--- src/rtl/serial_tx_fifo_if.sv ---
// Register bus between the data-memory side and the serial transmitter.
interface serial_tx_fifo_if;
  logic        sel;
  logic        we;
  logic [31:0] addr;
  logic [31:0] din;
  logic [31:0] dout;

  modport master (output sel, output we, output addr, output din, input dout);
  modport slave  (input sel, input we, input addr, input din, output dout);
endinterface

--- src/rtl/serial_tx_fifo.sv ---
// Memory-mapped UART transmitter with a transmit FIFO, STATUS and DIV registers.
// Define SERIAL_TX_PARITY_EN to insert an even-parity bit between data and stop.
module serial_tx_fifo #(
  parameter int CLK_DIV    = 434,
  parameter int FIFO_DEPTH = 16,
  parameter int DATA_BITS  = 8
) (
  input  logic             clock,
  input  logic             reset,
  serial_tx_fifo_if.slave  bus,
  output logic             tx,
  output logic             irq
);
  localparam int PTR_W = $clog2(FIFO_DEPTH);
  localparam int CNT_W = PTR_W + 1;
  localparam int BIT_W = $clog2(DATA_BITS);
  localparam logic [CNT_W-1:0] FULL_CNT = CNT_W'(FIFO_DEPTH);
  localparam logic [BIT_W-1:0] LAST_BIT = BIT_W'(DATA_BITS - 1);
  localparam logic [15:0]      DIV_RST  = 16'(CLK_DIV);
`ifdef SERIAL_TX_PARITY_EN
  localparam logic PARITY_EN = 1'b1;
`else
  localparam logic PARITY_EN = 1'b0;
`endif

  typedef enum logic [2:0] {
    S_IDLE,
    S_START,
    S_DATA,
`ifdef SERIAL_TX_PARITY_EN
    S_PARITY,
`endif
    S_STOP
  } state_t;

  logic [DATA_BITS-1:0] mem [FIFO_DEPTH];
  logic [PTR_W-1:0]     wr_ptr_reg, rd_ptr_reg;
  logic [CNT_W-1:0]     count_reg;
  logic [15:0]          div_reg, frame_div_reg;
  logic [15:0]          timer_reg, timer_next;
  logic [BIT_W-1:0]     bit_cnt_reg, bit_cnt_next;
  logic [DATA_BITS-1:0] shift_reg;
  logic                 overflow_reg;
  logic                 tx_reg, tx_next;
  state_t               state_reg, state_next;
  logic                 shift_en, bit_done;
`ifdef SERIAL_TX_PARITY_EN
  logic                 parity_reg;
`endif

  logic [1:0]  reg_sel;
  logic        wr_en, data_wr, full, empty, push, pop;
  logic [31:0] status;
  logic        unused_bits;

  assign reg_sel     = bus.addr[3:2];
  assign wr_en       = bus.sel & bus.we;
  assign data_wr     = wr_en & (reg_sel == 2'd0);
  assign full        = (count_reg == FULL_CNT);
  assign empty       = (count_reg == '0);
  // Full is judged before any same-cycle pop, so a push into a full FIFO is always dropped.
  assign push        = data_wr & ~full;
  assign pop         = (state_reg == S_IDLE) & ~empty;
  assign bit_done    = (timer_reg == 16'd0);
  assign unused_bits = ^{bus.addr[31:4], bus.addr[1:0], bus.din[31:16]};

  always_ff @(posedge clock) begin
    if (push) mem[wr_ptr_reg] <= bus.din[DATA_BITS-1:0];
  end

  always_ff @(posedge clock) begin
    if (reset) begin
      wr_ptr_reg    <= '0;
      rd_ptr_reg    <= '0;
      count_reg     <= '0;
      div_reg       <= DIV_RST;
      frame_div_reg <= DIV_RST;
      overflow_reg  <= 1'b0;
      shift_reg     <= '0;
    end else begin
      if (push) wr_ptr_reg <= wr_ptr_reg + PTR_W'(1);
      if (pop)  rd_ptr_reg <= rd_ptr_reg + PTR_W'(1);
      case ({push, pop})
        2'b10:   count_reg <= count_reg + CNT_W'(1);
        2'b01:   count_reg <= count_reg - CNT_W'(1);
        default: count_reg <= count_reg;
      endcase
      if (data_wr & full)
        overflow_reg <= 1'b1;
      else if (wr_en && reg_sel == 2'd1 && bus.din[3])
        overflow_reg <= 1'b0;
      if (wr_en && reg_sel == 2'd2)
        div_reg <= (bus.din[15:0] == 16'd0) ? 16'd1 : bus.din[15:0];
      // The frame keeps its own copy of the divisor so DIV writes only affect later frames.
      if (pop) begin
        frame_div_reg <= div_reg;
        shift_reg     <= mem[rd_ptr_reg];
      end else if (shift_en) begin
        shift_reg <= shift_reg >> 1;
      end
    end
  end

  always_ff @(posedge clock) begin
    if (reset) begin
      state_reg   <= S_IDLE;
      timer_reg   <= '0;
      bit_cnt_reg <= '0;
      tx_reg      <= 1'b1;
    end else begin
      state_reg   <= state_next;
      timer_reg   <= timer_next;
      bit_cnt_reg <= bit_cnt_next;
      tx_reg      <= tx_next;
    end
  end

`ifdef SERIAL_TX_PARITY_EN
  always_ff @(posedge clock) begin
    if (reset || pop)
      parity_reg <= 1'b0;
    else if (state_reg == S_DATA && bit_done)
      parity_reg <= parity_reg ^ shift_reg[0];
  end
`endif

  // tx_next is the line level for the state being entered, so tx stays a clean register output.
  always_comb begin
    state_next   = state_reg;
    timer_next   = (state_reg != S_IDLE && !bit_done) ? timer_reg - 16'd1 : timer_reg;
    bit_cnt_next = bit_cnt_reg;
    shift_en     = 1'b0;
    tx_next      = tx_reg;
    case (state_reg)
      S_IDLE: begin
        tx_next = 1'b1;
        if (!empty) begin
          state_next = S_START;
          timer_next = div_reg - 16'd1;
          tx_next    = 1'b0;
        end
      end
      S_START: begin
        if (bit_done) begin
          state_next   = S_DATA;
          timer_next   = frame_div_reg - 16'd1;
          bit_cnt_next = '0;
          tx_next      = shift_reg[0];
        end
      end
      S_DATA: begin
        if (bit_done) begin
          timer_next = frame_div_reg - 16'd1;
          if (bit_cnt_reg == LAST_BIT) begin
`ifdef SERIAL_TX_PARITY_EN
            state_next = S_PARITY;
            tx_next    = parity_reg ^ shift_reg[0];
`else
            state_next = S_STOP;
            tx_next    = 1'b1;
`endif
          end else begin
            shift_en     = 1'b1;
            bit_cnt_next = bit_cnt_reg + BIT_W'(1);
            tx_next      = shift_reg[1];
          end
        end
      end
`ifdef SERIAL_TX_PARITY_EN
      S_PARITY: begin
        if (bit_done) begin
          state_next = S_STOP;
          timer_next = frame_div_reg - 16'd1;
          tx_next    = 1'b1;
        end
      end
`endif
      S_STOP: begin
        if (bit_done) begin
          state_next = S_IDLE;
          tx_next    = 1'b1;
        end
      end
      default: begin
        state_next = S_IDLE;
        tx_next    = 1'b1;
      end
    endcase
  end

  always_comb begin
    status             = '0;
    status[0]          = full;
    status[1]          = empty;
    status[2]          = (state_reg != S_IDLE);
    status[3]          = overflow_reg;
    status[4]          = PARITY_EN;
    status[8 +: CNT_W] = count_reg;
  end

  always_comb begin
    case (reg_sel)
      2'd1:    bus.dout = status;
      2'd2:    bus.dout = {16'b0, div_reg};
      default: bus.dout = 32'd0;
    endcase
  end

  assign tx  = tx_reg;
  assign irq = empty & (state_reg == S_IDLE);
endmodule
--- src/flat_wrapper.sv ---
// flat-port wrapper written by rule: the top's interface ports become plain ports
module serial_tx_fifo_flat 
#(
  parameter int CLK_DIV    = 434,
  parameter int FIFO_DEPTH = 16,
  parameter int DATA_BITS  = 8
)
  (clock, reset, tx, irq, bus_sel, bus_we, bus_addr, bus_din, bus_dout);
  serial_tx_fifo_if bus_i ();
  input  logic clock;
  input  logic reset;
  output logic tx;
  output logic irq;
  input wire logic [$bits(bus_i.sel)-1:0] bus_sel;
  input wire logic [$bits(bus_i.we)-1:0] bus_we;
  input wire logic [$bits(bus_i.addr)-1:0] bus_addr;
  input wire logic [$bits(bus_i.din)-1:0] bus_din;
  output wire logic [$bits(bus_i.dout)-1:0] bus_dout;
  assign bus_i.sel = bus_sel;
  assign bus_i.we = bus_we;
  assign bus_i.addr = bus_addr;
  assign bus_i.din = bus_din;
  assign bus_dout = bus_i.dout;
  serial_tx_fifo #(.CLK_DIV(CLK_DIV), .FIFO_DEPTH(FIFO_DEPTH), .DATA_BITS(DATA_BITS)) u_core (.clock(clock), .reset(reset), .bus(bus_i), .tx(tx), .irq(irq));
endmodule
--- config.mk ---
export PLATFORM = ihp-sg13g2
export DESIGN_NAME = serial_tx_fifo_flat
export DESIGN_NICKNAME = d
export VERILOG_FILES = /design/src/rtl/serial_tx_fifo_if.sv /design/src/rtl/serial_tx_fifo.sv /design/src/flat_wrapper.sv
export SDC_FILE = /design/constraint.sdc
export NUM_CORES = 1
export LEC_CHECK = 0
export BUFFER_PORTS_ARGS = -buffer_cell sg13g2_buf_2
export CAP_MARGIN = 20
export CORE_MARGIN = 20
export CORE_UTILIZATION = 46
export DETAILED_ROUTE_END_ITERATION = 10
export MAX_ROUTING_LAYER = Metal4
export PLACE_DENSITY_LB_ADDON = 0.12
export SLEW_MARGIN = 10
export SYNTH_ARGS = -nofsm -noshare
export SYNTH_HDL_FRONTEND = slang
export SYNTH_SLANG_ARGS = --single-unit
--- constraint.sdc ---
create_clock -name clock -period 1.2 [get_ports clock]
set_input_delay 0.18 -clock clock [delete_from_list [all_inputs] [get_ports clock]]
set_output_delay 0.18 -clock clock [all_outputs]
set_load 0.05 [all_outputs]
### Word level (Yosys, flattened, before mapping)

Memory sizes are Yosys's and may differ from the RTL's. A register that Yosys moved wholly into a read port is not among the register bits.
Index checks and enable logic that the tools add are counted.

* add/subtract/negate cells: 8
* equality and inequality tests: 15
* mux-type cells: 33
* bitwise gates (word level): 8
* reduce and logical (&&, ||, !) cells: 19

Operators by type and width (number)
* 2-to-1 mux 16 bit: 4
* one-hot mux 16 bit (2 select lines): 2
* subtractor 16 x 1 -> 16 bit, second input constant: 3
* zero test 16 bit: 2
* 2-to-1 mux 3 bit: 7
* 2-to-1 mux 8 bit: 2
* 2-to-1 mux 1 bit: 12
* one-hot mux 3 bit (4 select lines): 1
* one-hot mux 5 bit (2 select lines): 1
* adder 4 x 1 -> 4 bit, second input constant: 2
* 2-to-1 mux 4 bit: 2
* inequality test 2 x 1 -> 1 bit, second input constant: 4
* nonzero test 2 bit: 4
* AND 1 bit: 6
* equality test 3 x 2 -> 1 bit, second input constant: 2
* one-hot mux 3 bit (2 select lines): 1
* adder 5 x 1 -> 5 bit, second input constant: 1
* equality test 5 bit, second input constant: 1
* zero test 5 bit: 1
* AND reduction 5 bit: 1
* subtractor 5 x 1 -> 5 bit, second input constant: 1
* equality test 2 x 1 -> 1 bit, second input constant: 2
* equality test 2 bit, second input constant: 2
* logical AND 1 bit: 4
* 13 further kinds: 15

* register bits after elaboration: 77
* bits in writable memories: 128
* output and inout bits: 34
* logic and storage cells: 95
* memories: 1

Memory list
* u_core.mem: depth 16, bits a word 8, read ports 1, clocked after memory_dff 1, wr ports 1, RTL line serial_tx_fifo.sv:36 `logic [DATA_BITS-1:0] mem [FIFO_DEPTH];`

### Longest topological paths before layout

Gate-level depths: netlist (run 1).

* depth after elaboration: 6
* gate-level depth with buffers: 9
* mapped depth without buffers: 5

### Worst setup path after synthesis (run 1)

OpenSTA, ideal clock, no wires.

* path kind: register -> output
* start point: register u_core.count_reg[0]
* end point: output port bus_dout[1]
* arrival time: 1073 ps
* required time: 1020 ps
* setup slack: -53 ps
* stages on the path, launching flop included: 5
* cells stage by stage: dfrbpq_1 -> buf_2 -> nor4_2 -> nand2_1 -> o21ai_1

* longest elaborated chain between the ends: 2

RTL lines
* from (decl): RTL line serial_tx_fifo.sv:38 `logic [CNT_W-1:0] count_reg;`
* from (signal assigned): RTL line serial_tx_fifo.sv:84 `2'b10: count_reg <= count_reg + CNT_W'(1);`
* from (signal assigned): RTL line serial_tx_fifo.sv:85 `2'b01: count_reg <= count_reg - CNT_W'(1);`
* from (signal assigned): RTL line serial_tx_fifo.sv:86 `default: count_reg <= count_reg;`
* zero test 5 bit: RTL line serial_tx_fifo.sv:60 `assign empty = (count_reg == '0);`
* one-hot mux 16 bit (2 select lines): RTL line serial_tx_fifo.sv:202 `case (reg_sel)`
* to (decl): RTL line flat_wrapper.sv:18 `output wire logic [$bits(bus_i.dout)-1:0] bus_dout;`

Every way passes these cells.

### Final worst setup path (run 1)

* start point: register u_core.count_reg[3]
* end point: memory u_core.mem[12][5]

* longest elaborated chain between the ends: 5

RTL lines
* equality test 5 bit: RTL line serial_tx_fifo.sv:59 `assign full = (count_reg == FULL_CNT);`
* NOT 1 bit: RTL line serial_tx_fifo.sv:62 `assign push = data_wr & ~full;`
* AND 1 bit: RTL line serial_tx_fifo.sv:62
* 2-to-1 mux 1 bit: RTL line serial_tx_fifo.sv:68 `if (push) mem[wr_ptr_reg] <= bus.din[DATA_BITS-1:0];`
* 2-to-1 mux 1 bit (not written as such): RTL line serial_tx_fifo.sv:68
* to (decl): RTL line serial_tx_fifo.sv:36

Every way passes these cells.

==> results.json, run 1 <==
{
  "synthTopCellsByCount": "208 x dfrbpq_1, 142 x mux2_1, 78 x buf_1",
  "syn-cell-area_um2": 19920,
  "grt_pass1_vias": 8648,
  "cp_slowest_cell": "dfrbpq_2",
  "ios": 102,
  "yosysWarnings": 1,
  "holdWs_ns": 0.05975,
  "dr.pass1.iters": 4,
  "hold_viol_final": 0,
  "slew_headroom_pct": 88.69,
  "diodes": 0,
  "fillers": 2151,
  "grt_overflow": 0,
  "cts.sink_count": 208,
  "drc_errors": 0,
  "worstSetupPathType": "flip-flop to flip-flop",
  "path_max_fanout": 8,
  "fin_util_pct": 59.88,
  "cts_tree": "built",
  "antenna_found_initial": 0,
  "start_kind": "flip-flop",
  "cp.required_ns": 1.39,
  "cts-hold-fix-buffers": 0,
  "die_x_um": 248.1,
  "clockRootBuffer": "buf_8",
  "skew_ns": 0.007405,
  "synth_top_area_share_pct": 51.15,
  "cts_buffers": 31,
  "synth_area_per_cell_um2": 19.81,
  "drt-initial-drc-count": 375,
  "post-route-cell-area_um2": 25400,
  "syn_inst": 1006,
  "place_worst_setup_slack_ns": -0.1692,
  "vias": 8195,
  "max_cap_viol_count": 0,
  "drive_gt1_share_pct": 18.14,
  "violations": "negative setup slack",
  "drv_fanout": 0,
  "yosys-top-cells-area": "dfrbpq_1 51%, mux2_1 13%, mux4_1 6.1%",
  "synth-seq-cells": 208,
  "cp.arrival_ns": 1.60,
  "dp_hpwl_um": 29820,
  "clock_path_buffers": 3,
  "yosys.cell_types.count": 40,
  "htreeDepth": 2,
  "syn2layout_area_growth_pct": 27.49,
  "outcome": "finished with violations",
  "worst_pin_slew_ns": 0.2836,
  "clk_pin_slew_ns": 0.03,
  "totalPowerFinal_mw": 21.66,
  "start_util_pct": 46.96,
  "core_area_um2": 42420,
  "track_usage_pct": 11.75,
  "ant_nets": 0,
  "cellPowerDensity_nw_per_um2": 852.5,
  "period_share_pct": 117.4,
  "viasPerCell": 5.783,
  "rsz0062_at_grt": "yes",
  "finalMaxSlewViolations": 0,
  "synth.largest_area_cell": "dfrbpq_1",
  "layout_setup_ws_ns": -0.2093,
  "clk_latency_ns": 0.31,
  "seq_area_frac_synth_pct": 51.15,
  "clock.fmax_mhz": 709.6,
  "core.rowCount": 54,
  "synthFlopType": "dfrbpq_1",
  "synth_most_common_cell": "dfrbpq_1",
  "regMostFlops": "u_core.mem",
  "fp.dieH_um": 248.1,
  "port_buffers": 39,
  "taps": 0,
  "drt-wirelength-per-cell_um": 27.98,
  "cp-end-kind": "flip-flop",
  "grt_max_degree": 9,
  "postPlaceCellArea_um2": 22970,
  "gp_congestion": 0.6129,
  "totalWireLength_um": 39640,
  "critical-path-top-cell-by-count": "buf_8",
  "largest_reg_flops": 128,
  "crit_chain": "nor4_2 > nand2_2 > buf_1 > buf_8 > buf_16 > nand4_1 > buf_2 > nand2b_1 > buf_8 > mux2_1",
  "setup_viol": 164,
  "dieArea_um2": 61560,
  "leakage_nw": 1234,
  "irDropWorstVdd_v": 0.04024,
  "grt_pass1_wl_um": 60670,
  "hold_class": "input pin to flip-flop",
  "layout_min_cycle_time_ns": 1.409,
  "layout.nets": 1485,
  "slowest_delay_ns": 0.18
}
[layout make-up]
class / count / area, um^2 / share of cell area [%]
Timing Repair Buffer: 280 / 3264 / 12.85
Inverter: 38 / 206.8 / 0.8143
Sequential cell: 208 / 10210 / 40.18
Clock buffer: 33 / 1388 / 5.464
Tie cell: 224 / 1626 / 6.400
Multi-Input combinational cell: 634 / 8711 / 34.29
[critical path: cells and delay by family, from the launching register on]
kind	cells	cell delay [ns]
and+or+nand+nor	4	0.45
DFF	1	0.18
buffers and inverters	5	0.47
muxes	1	0.16
[cell usage in the layout, fill, tap and decap left out, types with 20 or more instances in the layout]
master	synthesis	routed
mux2_1	142	142
nor2_1	44	31
buf_2	36	75
buf_16	1	35
a21oi_1	56	42
o21ai_1	33	33
nand2_1	59	46
mux4_1	32	32
buf_8	3	50
nor3_1	30	20
xnor2_1	20	20
tiehi	1	208
dfrbpq_1	208	199
buf_1	78	140
a22oi_1	31	31
inv_1	38	38
[layer usage]
metal   wire, um  track usage [%]  part of all wire (%)  vias up
Metal1         -                -                     -     4350
Metal2     21490            21.55                    54     3670
Metal3     16910            13.10                    43      175
Metal4      1250           0.2059                   3.2        0
Metal5         0                -                     0        -
[per-stage QoR]
step | instances | setup TNS (ns)
CTS | 1405 | -20.07
global placement | 1351 | -16.76
global route | 1417 | -32.55
finish | 1417 | -17.77
detailed placement | 1351 | -19.75
floorplan | 1228 | -0.9185
[where the power goes]
group	switching, mW	internal (mW)	total (mW)
sequential	0.211	10.1	10.3
clock	2.04	3.67	5.72
combinational	2.83	2.82	5.66
total	5.09	16.6	21.7
[kinds of logic after synthesis]
kind of cell | synth area share [%]
multiplexers | 19.05
buffers and inverters | 6.539
other | 0.07286
XOR/XNOR | 2.404
AND/OR/NAND/NOR | 13.46
AO/OA/AOI/OAI | 7.325
flip-flops | 51.15
[worst paths after layout]
check | from | depth (start not counted) | endpoint | slack [ns]
setup / recovery | u_core.count_reg[3] | 10 | u_core.mem[12][5] | -0.21
hold / removal | bus_din[11] | 3 | u_core.div_reg[11] | 0.06
hold reg to reg | u_core.mem[8][6] | 1 | u_core.mem[8][6] | 0.32
setup reg to reg | u_core.count_reg[3] | 10 | u_core.mem[12][5] | -0.21
[repair_timing]
action | CTS | global route
pin swaps | 45 | 55
setup endpoints to repair | 71 | 201
setup buffers | 22 | 18
resized for setup | 72 | 75
No activity file was read; power rests on OpenSTA's default activity.
==> run 2, diff against run 1 <==
--- a/config.mk
+++ b/config.mk
@@ -7,6 +7,7 @@
 export LEC_CHECK = 0
 export BUFFER_PORTS_ARGS = -buffer_cell sg13g2_buf_2
 export CAP_MARGIN = 20
+export CORE_ASPECT_RATIO = 1.2
 export CORE_MARGIN = 20
 export CORE_UTILIZATION = 46
 export DETAILED_ROUTE_END_ITERATION = 10
==> constraint.sdc (replaced) <==
create_clock -name clock -period 1.6 [get_ports clock]
set_input_delay 0.24 -clock clock [delete_from_list [all_inputs] [get_ports clock]]
set_output_delay 0.24 -clock clock [all_outputs]
set_load 0.05 [all_outputs]
==> results.json, run 2 (same netlist as run 1, synthesis figures left out) <==
{
  "leakage_nw": 1308,
  "ios": 102,
  "irDropWorstVdd_v": 0.01682,
  "pwr-share-seq_pct": 51.7,
  "cp_slowest_cell": "nor4_2",
  "cts.sink_count": 208,
  "port_buffers": 39,
  "period_share_pct": 92.63,
  "max_cap_viol_count": 0,
  "holdWs_ns": 0.1260,
  "crit_chain": "nor4_2 > nand4_1 > buf_2 > nor3_2 > buf_1 > a21oi_2 > a221oi_1",
  "regMostFlops": "u_core.mem",
  "clk_pin_slew_ns": 0.03,
  "power_frac_clock_pct": 28.3,
  "clockRootBuffer": "buf_8",
  "path_max_fanout": 4,
  "cellPowerDensity_nw_per_um2": 642.1,
  "layout_setup_ws_ns": 0.1180,
  "dp_hpwl_um": 28170,
  "worstSetupPathType": "flip-flop to flip-flop",
  "start_kind": "flip-flop",
  "gp_congestion": 0.5641,
  "dp.cells": 1261,
  "grt_pass1_vias": 8153,
  "layout_min_cycle_time_ns": 1.482,
  "hold_class": "input pin to flip-flop",
  "track_usage_pct": 11.17,
  "rsz0062_at_grt": "no",
  "diodes": 0,
  "skew_ns": 0.009044,
  "antenna_found_initial": 0,
  "p_int_mw": 11.55,
  "cp.arrival_ns": 1.64,
  "clk_latency_ns": 0.30,
  "drt-initial-drc-count": 421,
  "largest_reg_flops": 128,
  "grt_pass1_wl_um": 58130,
  "cts_buffers": 31,
  "fp.dieH_um": 268.0,
  "outcome": "finished clean",
  "core.rowCount": 59,
  "switching_power_mw": 3.484,
  "setup_viol": 0,
  "drv_fanout": 0,
  "switching_share_pct": 23.17,
  "ant_nets": 0,
  "worst_pin_slew_ns": 0.4084,
  "place_worst_setup_slack_ns": 0.09306,
  "cp-startpoint": "u_core.timer_reg[9]",
  "slowest_delay_ns": 0.23,
  "die_x_um": 230.0,
  "cp.required_ns": 1.75,
  "drive_gt1_share_pct": 9.561,
  "hp-start": "bus_din[15]",
  "totalWireLength_um": 37790,
  "clock.fmax_mhz": 674.8,
  "cp-end-kind": "flip-flop",
  "drc_errors": 0,
  "fillers": 2271,
  "final_cells": 1297,
  "cts-hold-fix-buffers": 0,
  "fin_tns_setup_ns": 0,
  "drt-wirelength-per-cell_um": 29.14,
  "dieArea_um2": 61630,
  "finalMaxSlewViolations": 0,
  "r2r-start": "u_core.timer_reg[9]",
  "grt_max_degree": 9,
  "power_frac_comb_pct": 20.1,
  "cts_tree": "built",
  "final_cell_mix": "208 x dfrbpq_1, 208 x tiehi, 142 x mux2_1",
  "vias": 7797,
  "slew_headroom_pct": 83.71,
  "hold_viol_final": 0,
  "taps": 0,
  "viasPerCell": 6.012,
  "dr.pass1.iters": 4,
  "core_area_um2": 42280,
  "start_util_pct": 47.12,
  "syn2layout_area_growth_pct": 17.51,
  "clock_path_buffers": 3,
  "htreeDepth": 2,
  "grt_overflow": 0,
  "layout.nets": 1365
}
-- run 2: cell count changes in the layout (fill, tap and decap cells not counted), moves of 13 or more --
cell and change:
buf_1 -54, buf_8 -29, buf_2 -27, a21oi_1 +14, a21oi_2 -14, nor2_1 +13, nor2_2 -13
-- run 2: per-stage QoR --
| stage | cell area [um^2] | utilization, % | power [mW] |
|---|---|---|---|
| 2_1_floorplan | 21540 | - | 10.01 |
| 3_3_place_gp | 22000 | 52.02 | 10.76 |
| 3_5_place_dp | 22000 | 52.02 | 10.78 |
| 4_1_cts | 23390 | 55.31 | 15.05 |
| 5_1_grt | 23410 | 55.37 | 15.62 |
| 6_report | 23410 | 55.37 | 15.03 |
-- run 2: worst max-delay path, delay by kind of cell, from the launching register on --
kind	cells	cell delay (ns)
buf+inv	2	0.31
simple gates	3	0.58
flops	1	0.21
compound gates	2	0.23
-- run 2: area by class of cell --
cell class,count,area (um^2),area share [%]
Sequential cell,208,10190,43.52
Multi-Input combinational cell,634,8421,35.97
Tie cell,224,1626,6.944
Timing Repair Buffer,160,1582,6.758
Clock buffer,33,1388,5.928
Inverter,38,206.8,0.8834
-- run 2: metal layers --
layer / vias up / track usage, % / routed length (um)
Metal5: - / - / 0
Metal1: 4110 / - / -
Metal3: 167 / 12.49 / 15930
Metal4: 0 / 0.2226 / 1200
Metal2: 3520 / 20.49 / 20660
-- run 2: power by group through the flow --
stage	Sequential, mW	Combinational, mW	Clock (mW)
floorplan	7.74	2.27	0
global placement	7.82	2.93	0
detailed placement	7.83	2.95	0
CTS	7.77	2.98	4.31
global route	7.80	3.32	4.50
finish	7.77	3.02	4.25
-- run 2: timing repair --
action                     in CTS  in global routing
setup buffers                   0                  3
setup endpoints to repair       1                  3
pin swaps                       0                  1
resized for setup               1                  0
-- run 2: path summary, 6_finish.rpt --
path,to,depth (start not counted),slack [ns]
hold / removal,u_core.div_reg[15],3,0.13
setup / recovery,u_core.timer_reg[12],7,0.12
hold reg to reg,u_core.mem[7][3],1,0.31
setup reg to reg,u_core.timer_reg[12],7,0.12
==> run 3, diff against run 2 <==
--- a/config.mk
+++ b/config.mk
@@ -9,9 +9,8 @@
 export CAP_MARGIN = 20
 export CORE_ASPECT_RATIO = 1.2
 export CORE_MARGIN = 20
-export CORE_UTILIZATION = 46
+export CORE_UTILIZATION = 60
 export DETAILED_ROUTE_END_ITERATION = 10
-export MAX_ROUTING_LAYER = Metal4
 export PLACE_DENSITY_LB_ADDON = 0.12
 export SLEW_MARGIN = 10
 export SYNTH_ARGS = -nofsm -noshare
==> results.json, run 3 (same netlist as run 1, synthesis figures left out) <==
{
  "outcome": "finished clean",
  "irDropWorstVdd_v": 0.008619,
  "viasPerCell": 6.210,
  "r2r_slack_ns": 0.09,
  "clockRootBuffer": "buf_8",
  "die_x_um": 206.4,
  "slew_headroom_pct": 82.43,
  "drt-wirelength-per-cell_um": 28.80,
  "vias": 7986,
  "clk_pin_slew_ns": 0.03,
  "layout_min_cycle_time_ns": 1.506,
  "core_area_um2": 32640,
  "ios": 102,
  "dp_hpwl_um": 28060,
  "port_buffers": 39,
  "start_util_pct": 61.03,
  "dr.pass1.iters": 5,
  "cp.required_ns": 1.77,
  "skew_ns": 0.007344,
  "worstHoldEndpoint": "u_core.div_reg[15]",
  "cp-end-kind": "flip-flop",
  "max_cap_viol_count": 0,
  "layout.nets": 1354,
  "rsz0062_at_grt": "no",
  "final_cell_mix": "208 x tiehi, 204 x dfrbpq_1, 142 x mux2_1",
  "regMostFlops": "u_core.mem",
  "diodes": 0,
  "drive_gt1_share_pct": 10.03,
  "ant_nets": 0,
  "period_share_pct": 94.13,
  "grt_max_degree": 9,
  "cts_tree": "built",
  "wl_metal2_um": 20350,
  "cp.arrival_ns": 1.68,
  "hold_viol_final": 0,
  "min_path_cells": 3,
  "setup_viol": 0,
  "leakage_nw": 732.3,
  "clock.fmax_mhz": 664.0,
  "grt_overflow": 0,
  "cellPowerDensity_nw_per_um2": 644.3,
  "final_common_cell": "tiehi",
  "htreeDepth": 2,
  "grt_pass1_wl_um": 57000,
  "totalPowerFinal_mw": 14.96,
  "ff2ff_path_depth": 5,
  "fin_tns_setup_ns": 0,
  "antenna_found_initial": 0,
  "clock_path_buffers": 3,
  "drc_errors": 0,
  "core.rowCount": 52,
  "cts_buffers": 31,
  "r2r-end": "u_core.timer_reg[1]",
  "dieArea_um2": 49450,
  "wl_metal4_um": 1646,
  "gp_congestion": 0.4838,
  "wl_metal3_um": 15010,
  "drt-initial-drc-count": 492,
  "clk_latency_ns": 0.30,
  "worstSetupPathType": "flip-flop to flip-flop",
  "r2r-start": "u_core.timer_reg[9]",
  "taps": 0,
  "fp.dieH_um": 239.6,
  "grt_pass1_vias": 8125,
  "syn2layout_area_growth_pct": 16.55,
  "hp-start": "bus_din[15]",
  "cts.sink_count": 208,
  "largest_reg_flops": 128,
  "totalWireLength_um": 37030,
  "worst_pin_slew_ns": 0.4407,
  "path_max_fanout": 8,
  "finalMaxSlewViolations": 0,
  "start_kind": "flip-flop",
  "cts-hold-fix-buffers": 0,
  "drv_fanout": 0,
  "hold_class": "input pin to flip-flop",
  "track_usage_pct": 9.977
}
[run 3: cell count changes in the layout (fill, tap and decap cells not counted), sizes merged]
cell and delta:
buf -11
[run 3: metal layers]
metal / vias up / track usage, % / share of wire [%]
Metal1: 4079 / - / -
Metal5: - / 0 / 0.054
Metal2: 3666 / 26.86 / 55
Metal3: 239 / 14.19 / 41
Metal4: 2 / 0.2409 / 4.4
[run 3: how the worst max path moves through the flow]
stage                         from                   to  slack, ns  depth (start not counted)
6_report       u_core.timer_reg[9]  u_core.timer_reg[1]       0.09                          5
3_5_place_dp           bus_addr[3]     u_core.mem[8][1]       0.08                          7
5_1_grt        u_core.count_reg[3]          bus_dout[1]      0.004                          5
3_3_place_gp   u_core.count_reg[0]  u_core.timer_reg[3]        0.1                          6
2_1_floorplan  u_core.count_reg[0]          bus_dout[1]       0.29                          4
4_1_cts        u_core.count_reg[2]          bus_dout[0]       0.01                          5
[run 3: timing repair]
item,4_1_cts,5_1_grt
setup buffers,1,3
gates cloned,0,0
setup endpoints to repair,1,10
pin swaps,1,1
resized for setup,7,2
[run 3: worst max-delay path, stage by stage, from the launching register on]
cell,delay [ns]
dfrbpq_1,0.21
nor4_2,0.26
and4_1,0.36
nand2_2,0.19
a221oi_1,0.23
a21oi_1,0.12
[run 3: cell type report]
| class | count | area [um^2] |
|---|---|---|
| sequential | 208 | 10200 |
| tie | 224 | 1626 |
| timing repair buffer | 149 | 1379 |
| inverter | 38 | 206.8 |
| fill | 1427 | 9424 |
| multi-input combinational | 634 | 8424 |
| clock buffer | 33 | 1388 |
[run 3: power breakdown]
group | switching (mW) | internal (mW)
clock network | 1.47 | 2.76
registers | 0.228 | 7.55
logic | 1.75 | 1.21
total | 3.45 | 11.5
[run 3: metrics by stage]
step | setup slack, ns | std cells | area, um^2 | hold slack [ns] | utilization [%]
2_1_floorplan | 0.2869 | 1228 | 21540 | 0.2865 | -
3_3_place_gp | 0.09938 | 1249 | 21770 | 0.3077 | 66.70
3_5_place_dp | 0.07572 | 1249 | 21770 | 0.3097 | 66.70
4_1_cts | 0.01225 | 1283 | 23190 | 0.1066 | 71.05
5_1_grt | 0.003915 | 1286 | 23220 | 0.1013 | 71.13
6_report | 0.09389 | 1286 | 23220 | 0.1260 | 71.13
